File: src/rtl/sram_controller.sv
// Word-wide MEM-stage port onto a 16-bit asynchronous SRAM: each 32-bit access
// becomes a low then a high half-word access, each held for WAIT_CYCLES cycles.
module sram_controller #(
  parameter int unsigned ADDR_BASE   = 1024,
  parameter int unsigned WAIT_CYCLES = 2
) (
  input  logic        clk,
  input  logic        rst,
  input  logic        MEMread,
  input  logic        MEMwrite,
  input  logic [31:0] address,
  input  logic [31:0] value,
  output logic [31:0] MEM_result,
  output logic        ready,
  output logic [17:0] SRAM_ADDR,
  output logic [15:0] SRAM_DQ_out,
  input  logic [15:0] SRAM_DQ_in,
  output logic        SRAM_DQ_oe,
  output logic        SRAM_WE_N
);

  typedef enum logic [1:0] {
    S_IDLE,
    S_LOW,
    S_HIGH,
    S_DONE
  } state_t;

  state_t      state_reg, state_next;
  logic [3:0]  cnt_reg, cnt_next;
  logic        op_wr_reg, op_wr_next;
  logic [16:0] widx_reg, widx_next;
  logic [31:0] value_reg, value_next;
  logic [15:0] lo_reg, lo_next;
  logic [15:0] hi_reg, hi_next;

  logic [17:0] sram_addr_next;
  logic [15:0] sram_dq_out_next;
  logic        sram_dq_oe_next;
  logic        sram_we_n_next;

  logic [31:0] offset;
  logic        request;
  logic        last_cycle;
  logic        drive_next;
  logic        unused_bits;

  // The word index wraps mod 2^32 before the upper bits are dropped.
  assign offset      = address - ADDR_BASE;
  assign unused_bits = ^{offset[31:19], offset[1:0]};
  assign request     = MEMread | MEMwrite;
  assign last_cycle  = (cnt_reg == 4'(WAIT_CYCLES - 1));

  always_comb begin
    state_next = state_reg;
    cnt_next   = cnt_reg;
    op_wr_next = op_wr_reg;
    widx_next  = widx_reg;
    value_next = value_reg;
    lo_next    = lo_reg;
    hi_next    = hi_reg;
    ready      = 1'b0;
    unique case (state_reg)
      S_IDLE: begin
        ready = ~request;
        if (request) begin
          op_wr_next = MEMwrite;
          widx_next  = offset[18:2];
          value_next = value;
          cnt_next   = 4'd0;
          state_next = S_LOW;
        end
      end
      S_LOW: begin
        if (last_cycle) begin
          cnt_next   = 4'd0;
          state_next = S_HIGH;
          if (!op_wr_reg) lo_next = SRAM_DQ_in;
        end else begin
          cnt_next = cnt_reg + 4'd1;
        end
      end
      S_HIGH: begin
        if (last_cycle) begin
          cnt_next   = 4'd0;
          state_next = S_DONE;
          if (!op_wr_reg) hi_next = SRAM_DQ_in;
        end else begin
          cnt_next = cnt_reg + 4'd1;
        end
      end
      S_DONE: begin
        ready      = 1'b1;
        state_next = S_IDLE;
      end
      default: state_next = S_IDLE;
    endcase
  end

  // Pad controls are decoded from the next state so they register cleanly
  // and line up exactly with the phase they belong to.
  always_comb begin
    sram_addr_next   = SRAM_ADDR;
    sram_dq_out_next = 16'h0000;
    drive_next       = 1'b0;
    if (state_next == S_LOW) begin
      sram_addr_next   = {widx_next, 1'b0};
      drive_next       = op_wr_next;
      sram_dq_out_next = op_wr_next ? value_next[15:0] : 16'h0000;
    end else if (state_next == S_HIGH) begin
      sram_addr_next   = {widx_next, 1'b1};
      drive_next       = op_wr_next;
      sram_dq_out_next = op_wr_next ? value_next[31:16] : 16'h0000;
    end
    sram_dq_oe_next = drive_next;
    sram_we_n_next  = ~drive_next;
  end

  always_ff @(posedge clk) begin
    if (rst) begin
      state_reg   <= S_IDLE;
      cnt_reg     <= 4'd0;
      op_wr_reg   <= 1'b0;
      widx_reg    <= 17'd0;
      value_reg   <= 32'd0;
      lo_reg      <= 16'h0000;
      hi_reg      <= 16'h0000;
      SRAM_ADDR   <= 18'd0;
      SRAM_DQ_out <= 16'h0000;
      SRAM_DQ_oe  <= 1'b0;
      SRAM_WE_N   <= 1'b1;
    end else begin
      state_reg   <= state_next;
      cnt_reg     <= cnt_next;
      op_wr_reg   <= op_wr_next;
      widx_reg    <= widx_next;
      value_reg   <= value_next;
      lo_reg      <= lo_next;
      hi_reg      <= hi_next;
      SRAM_ADDR   <= sram_addr_next;
      SRAM_DQ_out <= sram_dq_out_next;
      SRAM_DQ_oe  <= sram_dq_oe_next;
      SRAM_WE_N   <= sram_we_n_next;
    end
  end

  assign MEM_result = (state_reg == S_DONE && !op_wr_reg) ? {hi_reg, lo_reg} : 32'd0;

endmodule

File: config.mk
export PLATFORM = asap7
export DESIGN_NAME = sram_controller
export DESIGN_NICKNAME = d
export VERILOG_FILES = /design/src/rtl/sram_controller.sv
export SDC_FILE = /design/constraint.sdc
export NUM_CORES = 1
export LEC_CHECK = 0
export BUFFER_PORTS_ARGS = -buffer_cell BUFx2_ASAP7_75t_R
export CORE_ASPECT_RATIO = 0.5
export CORE_MARGIN = 1
export CORE_UTILIZATION = 50
export CORNER = BC
export DETAILED_ROUTE_END_ITERATION = 7
export GPL_TIMING_DRIVEN = 0
export PLACE_DENSITY = 0.72
export SLEW_MARGIN = 20
export SYNTH_ARGS = -nofsm -noshare
export SYNTH_HDL_FRONTEND = slang
export SYNTH_SLANG_ARGS = --single-unit
File: constraint.sdc
# times in ps, capacitances in fF
create_clock -name clk -period 500 [get_ports clk]
set_input_delay 75 -clock clk [delete_from_list [all_inputs] [get_ports clk]]
set_output_delay 75 -clock clk [all_outputs]
set_load 3 [all_outputs]
# ---- Word level (Yosys, flattened, before mapping)
# Cells that the tools add are included.
dict set report word_totals {
  regBits 124
  input_bits 84
  out_inout_bits 69
  elab_cells 58
}
dict set report op_classes {
  addsub 2
  n_eq_ne 7
  n_mux 23
  bitwise_logic 4
  reduce_logical 10
}
# op n
set ops {}
lappend ops {{$mux 32} 3}
lappend ops {{$mux 16} 4}
lappend ops {{$mux 18} 2}
lappend ops {{$mux 17} 2}
lappend ops {{$sub 19x11->19 const B} 1}
lappend ops {{$mux 4} 2}
lappend ops {{$pmux 2 s4} 1}
lappend ops {{$pmux 4 s2} 1}
lappend ops {{$eq 2x2->1 const B} 3}
lappend ops {{$mux 2} 3}
lappend ops {{$reduce_and 3->1} 2}
lappend ops {{$add 4x1->4 const B} 1}
lappend ops {{$eq 2x1->1 const B} 2}
lappend ops {{$eq 4x1->1 const B} 1}
lappend ops {{$mux 1} 4}
lappend ops {{$reduce_bool 2->1} 2}
lappend ops {{$reduce_or 2->1} 2}
lappend ops {{$not 1->1} 3}
lappend ops {{$logic_not 2->1} 1}
lappend ops {{$ne 2x2->1 const B} 1}
lappend ops {{$pmux 1 s2} 1}
lappend ops {{$reduce_and 2->1} 1}
lappend ops {{$logic_and 1x1->1} 1}
lappend ops {{$logic_not 1->1} 1}
lappend ops {{$or 1x1->1} 1}

# ---- Logic depth before layout (Yosys ltp)
# Gate-level depths: netlist (run 1).
dict set report depth {
  ltp_word 7
  mapped_depth 8
  ltp_nobuf 5
}

# ---- Least setup slack after synthesis (run 1)
# No wires, ideal clock.
dict set report synth_timing {
  path_type {reg2out}
  from {reg state_reg[1]}
  to {out MEM_result[10]}
  arrival_time_ps 137.5
  required_ps 425.0
  slack_ps 287.5
  stages_incl_launch_ff 6
  n_path_buf 3
  path_cell_list {DFFHQNx1 BUFx6f OR3x1 BUFx2 BUFx2 NOR2x1}
}
dict set report synth_between {
  elab_chain_len 3
}
# item line
set synth_rtl {}
lappend synth_rtl {{start: declaration} 29} ;# state_t state_reg, state_next;
lappend synth_rtl {{start signal: assignment} 133} ;# state_reg <= state_next;
lappend synth_rtl {{$eq 2x2->1} 147} ;# assign MEM_result = (state_reg == S_DONE && !op_wr_reg) ? {hi_reg, lo_reg} : 32'd0;
lappend synth_rtl {{$logic_and 1x1->1} 147}
lappend synth_rtl {{$mux 32} 147}
lappend synth_rtl {{end: declaration} 13} ;# output logic [31:0] MEM_result,
# No other way between the ends.

# ---- Worst setup path after layout (run 1)
# Ends and elaborated chain as after synthesis.

==> metrics.cfg, run 1 <==
[run_status]
outcome=finished clean

[power_and_ir_drop]
clkPwrFrac_pct=41.1
pwr-share-comb_pct=19.9
p_leak_nw=61.0
switching_share_pct=26.3
internal_power_uw=846
ir_worst_vdd_v=0.00362
pwr-share-seq_pct=39.1
switchingPower_uw=302
total_power_mw=1.15
powerDensity_nw_per_um2=12100

[timing]
max_freq_mhz=3320
skew_ps=5.44
worstMarginPinSlew_ps=63.9
hold_viol_final=0
slew_violations=0
fin_crit_sh_pct=60.2
fin_tns_setup_ps=0
period_needed_ps=301
rsz0062_at_grt=false
finalSetupViolCount=0
slew-limit-headroom_pct=80.0

[critical_path]
r2r_slack_ps=294
crit_chain=BUFx6f, OR3x1, BUFx2, BUFx2, NOR2x1, BUFx2
cp_top_family=buffers and inverters
reg2reg_from=cnt_reg[1]
critPathKind=flip-flop to output port
crit_buf_inv=4
endpoint_kind=output port
critPathMaxStageDelay_ps=37
crit_fanout=10
crit_required_ps=425
path_common_cell=BUFx2
crit_path_start_kind=flip-flop
crit_start=state_reg[1]
slowest_stage=DFFHQNx1
critPathArrivalTime_ps=226

[clocking]
ctsResizeCount=0
ctsHoldBuffers=0
clk_pin_slew_ps=11
clock-root-buffer=BUFx4
cts_setup_buffers=0
cts_buffers=17
h-tree-depth=4
clock_sinks=124
clock_latency_ps=62
clk_path_buf_depth=2
cts_tree=built

[floorplanning]
start_util_pct=51.1
coreArea_um2=152
die_h_um=10.8
die_w_um=19.6
io-pin-count=153
rows=32
die-area_um2=212

[drt]
wl_per_cell_um=2.02
ant_nets=0
drc=0
vias_per_cell=6.86
drt_iter0_drc=95
route.vias.total=5401
wl_um=1590
first_pass_iters=4

[global_route]
grt_pass1_vias=5084
grt_first_pass_wirelength_um=2470
grt_max_degree=17
overflow=0
grt.total_usage_pct=9.37

[yosys]
yosysSeqAreaShare_pct=46.7
synth_nets=638
synth_area_um2=77.5
avgSynthCellArea_um2=0.140
ys_warn_count=1
yosys.cell_types.count=30
ys_seq_elements=124
postSynthCellCount=554

[cells_and_area]
syn2layout_area_growth_pct=22.9
drive_gt1_share_pct=46.1
largest_reg_flops=32
nets=794
antenna_cells=0

[hold_path]
hold_class=input pin to flip-flop
min_from=value[30]

[placed_design]
io_buffers=137
dp_hpwl_um=1170
gp_congestion=0.564

[job]
maxCapViolCount=0

-- Yosys cell counts --
master    instances  area share, %
INVx4             1           0.11
BUFx12f           1           0.34
DFFHQNx1        124             47
OA22x2            1           0.19
BUFx6f            7            1.3
OR4x1             3           0.40
AOI211x1          1           0.23
BUFx3            10            1.1
AO21x1           14            1.6
OR3x1             6           0.68
OA211x2          60            9.0
OA21x2           28            3.7
NOR2x1           63            7.1
AND3x1            7           0.79
OR2x2             2           0.23
XOR2x2            6            1.2
OR5x1             4           0.60
NAND2x1          91             10
AND4x1            3           0.40
OR2x6             1           0.23
NAND3x1           1           0.21
AND2x4           12            2.3
BUFx2            22            2.1
AOI21x1           9            1.4
AO32x2            1           0.17
OAI22x1          16            3.0
BUFx4f            3           0.45
AND2x2            9            1.0
OAI21x1           6           0.90
INVx1            42            2.4
-- metrics by stage --
stage / util (%) / cell area (µm²) / hold slack [ps] / setup WS [ps] / std cells
final: 62.8 / 95.2 / 33.8 / 199 / 787
after global routing: 62.8 / 95.2 / 31.3 / 190 / 787
after CTS: 62.8 / 95.2 / 32.9 / 201 / 787
after detailed placement: 58.9 / 89.4 / 39.0 / 265 / 755
after global placement: 58.9 / 89.4 / 39.4 / 265 / 755
after floorplan: - / 77.5 / 37.9 / 287 / 554
-- layer usage --
| layer | wire length (µm) | vias to the layer above | GRT usage (%) | part of all wire, % |
|---|---|---|---|---|
| M1 | - | 2153 | - | - |
| M2 | 677 | 2842 | 21.6 | 43 |
| M3 | 695 | 323 | 17.2 | 44 |
| M4 | 155 | 83 | 4.17 | 9.7 |
| M5 | 62 | 0 | 2.89 | 3.9 |
| M6 | 0 | 0 | 0 | 0 |
| M7 | 0 | - | 0 | 0 |
-- cell families after synthesis --
kind of cell | after synthesis | share of synthesized area, %
AOI/OAI and AO/OA | 136 | 20.1
and+or+nand+nor | 202 | 24.2
xor gates and xnor gates | 6 | 1.24
buffers and inverters | 86 | 7.79
DFF | 124 | 46.7
-- area by class of cell --
type | instances | area, µm²
fillers | 800 | 56.4
clock buffers | 27 | 5.42
inverters | 43 | 1.92
well taps | 64 | 1.87
plain buffers | 43 | 4.11
clock inverters | 5 | 0.452
multi-input cells | 344 | 35.3
flip-flops and latches | 124 | 36.2
repair buffers | 137 | 9.99
-- worst register-to-register path, stage delays in order (launching register included) --
cell	delay [ps]
DFFHQNx1	47
INVx1	17
OR4x1	33
NAND3x1	37
BUFx3	34
OAI22x1	14
AND2x4	15
-- power groups by stage --
stage               sequential, mW  combinational [mW]  clock, mW
floorplan                    0.458               0.182          0
global placement             0.460               0.228          0
detailed placement           0.459               0.228          0
CTS                          0.449               0.229      0.475
global route                 0.450               0.238      0.487
finish                       0.449               0.228      0.472
-- final timing paths --
path | end | cells past startpoint
setup / recovery | MEM_result[10] | 6
setup reg to reg | SRAM_DQ_out[7] | 6
hold reg to reg | widx_reg[14] | 1
hold / removal | value_reg[30] | 2
-- cells in the final DEF, fill, tap and decap left out, drive strengths merged --
| cell type | n |
|---|---|
| AND3 | 7 |
| AO32 | 1 |
| NAND2 | 91 |
| BUF | 207 |
| AOI21 | 9 |
| OAI22 | 16 |
| OR3 | 6 |
| AND4 | 3 |
| OAI21 | 6 |
| DFFHQN | 124 |
| OA21 | 28 |
| OR5 | 4 |
| NOR2 | 63 |
| OA22 | 1 |
| AOI211 | 1 |
| AO21 | 14 |
| OR4 | 3 |
| OR2 | 3 |
| OA211 | 60 |
| INV | 48 |
| XOR2 | 6 |
| NAND3 | 1 |
| AND2 | 21 |
(Power assumes the default switching activity.)
==> run 2, diff against run 1 <==
--- a/config.mk
+++ b/config.mk
@@ -5,6 +5,7 @@
 export SDC_FILE = /design/constraint.sdc
 export NUM_CORES = 1
 export LEC_CHECK = 0
+export ABC_AREA = 1
 export BUFFER_PORTS_ARGS = -buffer_cell BUFx2_ASAP7_75t_R
 export CORE_ASPECT_RATIO = 0.5
 export CORE_MARGIN = 1
==> constraint.sdc (replaced) <==
# times in ps, capacitances in fF
create_clock -name clk -period 280 [get_ports clk]
set_input_delay 42 -clock clk [delete_from_list [all_inputs] [get_ports clk]]
set_output_delay 42 -clock clk [all_outputs]
set_load 3 [all_outputs]
==> run 2 against run 1 <==
- first-iteration DRC count fell by 31%
- setup slack got worse by 190 ps
- synthesized cell count rose by 14%
- clock power rose by 88%
- wire length rose by 6.9%
- clock-buffer cell count fell by 3
- sequential share of layout area fell by 3.0 points
==> metrics.cfg, run 2 <==
[critical_path]
worstReg2RegEnd=SRAM_ADDR[6]
worstRegToRegCells=8  ; +2
r2r_slack_ps=53  ; -242 ps
critPathArrivalTime_ps=226  ; about the same
endpoint_kind=output port
crit_path_start_kind=flip-flop
crit_fanout=10  ; unchanged
critPathKind=flip-flop to output port
crit_required_ps=238  ; -187 ps
reg2reg_from=cnt_reg[2]

[timing]
period_needed_ps=268
rsz0062_at_grt=false
max_freq_mhz=3740
skew_ps=3.81  ; -1.64 ps
slew_violations=0  ; unchanged
worstMarginPinSlew_ps=58.8  ; -5.10 ps
hold_viol_final=0  ; unchanged
finalSetupViolCount=0  ; unchanged
slew-limit-headroom_pct=81.6  ; +1.6 points
fin_crit_sh_pct=95.6
fin_tns_setup_ps=0  ; unchanged

[power_and_ir_drop]
powerDensity_nw_per_um2=20600  ; +71%
p_leak_nw=66.2  ; +8.6%
ir_worst_vdd_v=0.00693  ; +91%

[clocking]
clock_sinks=124  ; unchanged
cts_buffers=17  ; unchanged
clock_latency_ps=61  ; about the same
clk_pin_slew_ps=15  ; +3 ps
cts_tree=built
clk_path_buf_depth=2  ; unchanged
cts_setup_buffers=0  ; unchanged
h-tree-depth=4  ; unchanged
clock-root-buffer=BUFx4

[drt]
drt_iter0_drc=66  ; -31%
first_pass_iters=3  ; -1
wl_per_cell_um=1.91  ; -5.3%
ant_nets=0  ; unchanged
vias_per_cell=6.61  ; -3.7%
route.vias.total=5868  ; +8.6%
drc=0  ; unchanged
wl_um=1700  ; +6.9%

[floorplanning]
die_h_um=11.2  ; +3.3%
die-area_um2=227  ; +7.1%
coreArea_um2=163  ; +7.2%
start_util_pct=51.6  ; +0.52 points
rows=33  ; +3.1%
io-pin-count=153  ; unchanged
die_w_um=20.3  ; +3.7%

[placed_design]
io_buffers=136  ; -0.73%
postPlaceCellArea_um2=95.8  ; +7.2%
gp_congestion=0.556  ; -1.5%
dp_hpwl_um=1230  ; +5.1%

[global_route]
grt.total_usage_pct=9.38  ; about the same
overflow=0  ; unchanged
grt_pass1_vias=5696  ; +12%
grt_first_pass_wirelength_um=2700  ; +9.2%
grt_max_degree=17  ; unchanged

[yosys]
postSynthCellCount=634  ; +14%
netlist_top_cells_area=DFFHQNx1 (43%), NOR2x1 (9.8%), NAND2x1 (7.8%), AOI21x1 (7.4%), AND2x2 (5.8%)
yosysSeqAreaShare_pct=43.1  ; -3.6 points
yosys.cell_types.count=34  ; +13%
yosys.area.top_type=DFFHQNx1
synth_nets=718  ; +13%
synth_common_cells=DFFHQNx1 (124), NOR2x1 (94), NAND2x1 (75), AND2x2 (56), INVx1 (56)
yosysMostFrequentCell=DFFHQNx1
async_reset_ff_share_pct=0  ; unchanged
avgSynthCellArea_um2=0.132  ; -5.3%
ys_warn_count=1  ; unchanged
ys_seq_elements=124  ; unchanged
synth_area_um2=84.0  ; +8.3%
synthFlopType=DFFHQNx1
synth_top_area_share_pct=43.1  ; -3.6 points

[hold_path]
hold_class=input pin to flip-flop
min_from=SRAM_DQ_in[4]
holdPathEnd=lo_reg[4]
hold_path_depth=3  ; +1

[cells_and_area]
mostFrequentLayoutCell=BUFx2
final_cell_mix=BUFx2 (180), DFFHQNx1 (123), NOR2x1 (94)
largest_reg_flops=32  ; unchanged
antenna_cells=0  ; unchanged
nets=893  ; +12%
syn2layout_area_growth_pct=23.3
drive_gt1_share_pct=41.2  ; -4.8 points
stdcell_area_um2=104  ; +8.7%

[run_status]
outcome=finished clean

[job]
maxCapViolCount=0  ; unchanged

-- run 2: kinds of logic after synthesis --
| group | share of synthesized area, % |
|---|---|
| buffers and inverters | 8.33 |
| AND/OR/NAND/NOR | 29.4 |
| XOR/XNOR | 0.764 |
| AO/OA/AOI/OAI | 18.4 |
| flip-flops | 43.1 |
-- run 2: area by class of cell --
type | count | area (µm²)
fill | 883 | 59.1
multi-input combinational | 408 | 40.8
sequential | 124 | 36.2
timing repair buffer | 156 | 11.4
clock buffer | 24 | 5.47
buffer | 40 | 4.21
inverter | 62 | 2.81
tap | 66 | 1.92
clock inverter | 8 | 0.729
-- run 2: power by group --
part           switching, mW  leakage [nW]  internal [mW]
Clock                  0.315          5.85          0.570
Sequential            0.0292          20.2          0.763
Combinational          0.258          40.1          0.194
Total                  0.602          66.2           1.53
-- run 2: repair_timing --
action                                 CTS  global route
hold buffers                            20             0
gates resized for setup                  0             3
endpoints found under the hold margin   22             0
setup endpoints to repair                0            30
-- run 2: critical path, stage by stage (launching register included) --
cell and delay (ps):
DFFHQNx2 53, NOR2x1 17, NAND2x1 24, BUFx2 35, NOR2x1 13, BUFx2 19
-- run 2: worst max path at each step --
stage / from / to / slack [ps]
floorplan: state_reg[0] / SRAM_ADDR[12] / 71
global route: state_reg[0] / MEM_result[23] / 4
detailed placement: state_reg[0] / SRAM_ADDR[5] / 55
global placement: state_reg[0] / SRAM_ADDR[9] / 58
CTS: state_reg[0] / MEM_result[13] / 3
finish: state_reg[0] / MEM_result[29] / 12
-- run 2: layer usage --
metal | global-route usage [%] | up-vias | wire length (µm)
M1 | - | 2357 | -
M2 | 21.3 | 3122 | 719
M3 | 17.7 | 300 | 753
M4 | 3.56 | 89 | 149
M5 | 3.38 | 0 | 77
M6 | 0 | 0 | 0
M7 | 0 | - | 0
-- run 2: through the flow --
| step | hold WS (ps) | instances | power, mW | worst slack, ps | utilization, % |
|---|---|---|---|---|---|
| 2_1_floorplan | 40.4 | 634 | 1.17 | 70.6 | - |
| 3_3_place_gp | 42.0 | 836 | 1.26 | 57.7 | 58.9 |
| 3_5_place_dp | 42.8 | 836 | 1.26 | 55.4 | 58.9 |
| 4_1_cts | 3.53 | 888 | 2.14 | 2.57 | 63.6 |
| 5_1_grt | 4.06 | 888 | 2.18 | 3.85 | 63.6 |
| 6_report | 6.77 | 888 | 2.13 | 12.4 | 63.6 |
==> run 3, diff against run 2 <==
--- a/config.mk
+++ b/config.mk
@@ -9,11 +9,11 @@
 export BUFFER_PORTS_ARGS = -buffer_cell BUFx2_ASAP7_75t_R
 export CORE_ASPECT_RATIO = 0.5
 export CORE_MARGIN = 1
-export CORE_UTILIZATION = 50
+export CORE_UTILIZATION = 55
 export CORNER = BC
 export DETAILED_ROUTE_END_ITERATION = 7
 export GPL_TIMING_DRIVEN = 0
-export PLACE_DENSITY = 0.72
+export PLACE_DENSITY = 0.78
 export SLEW_MARGIN = 20
 export SYNTH_ARGS = -nofsm -noshare
 export SYNTH_HDL_FRONTEND = slang
==> run 3 against run 2 <==
- global-route usage is 0.56 points higher
- sequential share of layout area is 0.059 points lower
- clock skew is 0.12 ps lower
- utilization is 5.1 points higher
- critical path type unchanged
- critical endpoint is now MEM_result[11]
- largest power group unchanged
==> metrics.cfg, run 3 (synthesis results as in run 2) <==
[cells_and_area]
syn2layout_area_growth_pct=23.4
drive_gt1_share_pct=41.1  ; -0.12 points
final_util_pct=68.8  ; +5.1 points
largest_reg_flops=32  ; unchanged
stdcell_area_um2=104  ; +0.13%
final_cell_mix=BUFx2 (184), DFFHQNx1 (124), NOR2x1 (94)
mostFrequentLayoutCell=BUFx2
nets=893  ; unchanged
antenna_cells=0  ; unchanged

[critical_path]
crit_path_start_kind=flip-flop
critPathArrivalTime_ps=230  ; +4 ps
crit_fanout=10  ; unchanged
endpoint_kind=output port
r2r_slack_ps=49  ; -3 ps
reg2reg_from=state_reg[0]
worstRegToRegCells=10  ; +2
worstReg2RegEnd=SRAM_ADDR[8]
crit_required_ps=238  ; about the same
critPathKind=flip-flop to output port

[drt]
wl_per_cell_um=1.86  ; -2.8%
drc=0  ; unchanged
m3_length_um=743  ; -1.3%
route.vias.total=5802  ; -1.1%
route.m4.wl_um=156  ; +4.7%
first_pass_iters=4  ; +1
vias_per_cell=6.55  ; -0.90%
wl_m2_um=676  ; -6.0%
drt_iter0_drc=107  ; +62%
ant_nets=0  ; unchanged
wl_um=1650  ; -3.1%

[global_route]
grt.total_usage_pct=9.93  ; +0.56 points
overflow=0  ; unchanged
grt_max_degree=17  ; unchanged
grt_pass1_vias=5711  ; +0.26%
grt_first_pass_wirelength_um=2640  ; -2.0%

[hold_path]
hold_path_depth=3  ; unchanged
hold_class=input pin to flip-flop
holdPathEnd=cnt_reg[2]
min_from=rst

[clocking]
ctsResizeCount=0  ; unchanged
clock-root-buffer=BUFx4
h-tree-depth=4  ; unchanged
clk_path_buf_depth=2  ; unchanged
cts_buffers=17  ; unchanged
clk_pin_slew_ps=11  ; -4 ps
clock_latency_ps=60  ; about the same
clock_sinks=124  ; unchanged
cts_tree=built

[power_and_ir_drop]
powerDensity_nw_per_um2=20800  ; +1.1%
total_power_mw=2.16  ; +1.3%
ir_worst_vdd_v=0.00735  ; +6.1%
p_leak_nw=66.3  ; +0.20%

[timing]
period_needed_ps=272  ; +4.35 ps
slew_violations=0  ; unchanged
worstMarginPinSlew_ps=60.6  ; +1.89 ps
rsz0062_at_grt=false
finalSetupViolCount=0  ; unchanged
max_freq_mhz=3680  ; -1.6%
slew-limit-headroom_pct=81.1  ; -0.59 points
skew_ps=3.69  ; -0.118 ps
hold_viol_final=0  ; unchanged
fin_tns_setup_ps=0  ; unchanged
fin_crit_sh_pct=97.1  ; +1.6 points

[run_status]
outcome=finished clean

[placed_design]
gp_congestion=0.556  ; about the same
postPlaceCellArea_um2=95.7  ; about the same
dp_hpwl_um=1220  ; -0.64%
io_buffers=136  ; unchanged

[job]
maxCapViolCount=0  ; unchanged

[floorplanning]
die-area_um2=209  ; -7.9%
rows=32  ; -3.0%
die_w_um=19.5  ; -4.2%
start_util_pct=55.7  ; +4.1 points
die_h_um=10.7  ; -3.8%
coreArea_um2=151  ; -7.3%
io-pin-count=153  ; unchanged

[run 3: cell count changes in the layout (fill, tap and decap cells not counted), sizes merged]
cell | before | now
INV | 70 | 65
BUF | 220 | 225
[run 3: power by group]
group          internal, mW  leakage [nW]  switching, mW
clock network         0.623          6.12          0.289
logic                 0.194          40.0          0.258
registers             0.763          20.2         0.0291
[run 3: layout make-up]
cell class | count | area (µm²)
plain buffers | 40 | 4.18
inverters | 62 | 2.81
fillers | 775 | 47.1
clock buffers | 29 | 6.14
multi-input cells | 408 | 40.8
well taps | 64 | 1.87
clock inverters | 3 | 0.292
repair buffers | 156 | 11.4
flip-flops and latches | 124 | 36.2
[run 3: critical path: stages (launching register included)]
cell,delay (ps)
DFFHQNx1,55
NOR2x1,19
NAND2x1,24
BUFx2,37
NOR2x1,13
BUFx2,19
[run 3: routing by layer]
metal | global-route usage (%) | up-vias | share of wire [%]
M7 | 0 | - | 0
M1 | - | 2357 | -
M5 | 3.00 | 0 | 4.3
M3 | 19.3 | 326 | 45
M2 | 22.3 | 3029 | 41
M6 | 0 | 0 | 0
M4 | 3.92 | 90 | 9.5
[run 3: worst max path at each step]
stage                      start              to
finish              state_reg[0]  MEM_result[11]
global route        state_reg[0]  MEM_result[11]
CTS                 state_reg[0]  MEM_result[11]
detailed placement  state_reg[0]   SRAM_ADDR[12]
global placement    state_reg[0]   SRAM_ADDR[12]
floorplan           state_reg[0]   SRAM_ADDR[12]
[run 3: metrics by stage]
stage	std cells	hold WS (ps)	setup WS, ps
after global routing	886	4.67	0.641
after CTS	886	4.24	7.34
after detailed placement	834	41.9	56.2
after floorplan	634	40.4	70.6
final	886	6.72	8.01
after global placement	834	42.1	57.5
[run 3: repair_timing]
| action | CTS | global route |
|---|---|---|
| hold buffers | 20 | 0 |
| setup buffers | 0 | 0 |
| hold endpoints to repair | 19 | 0 |
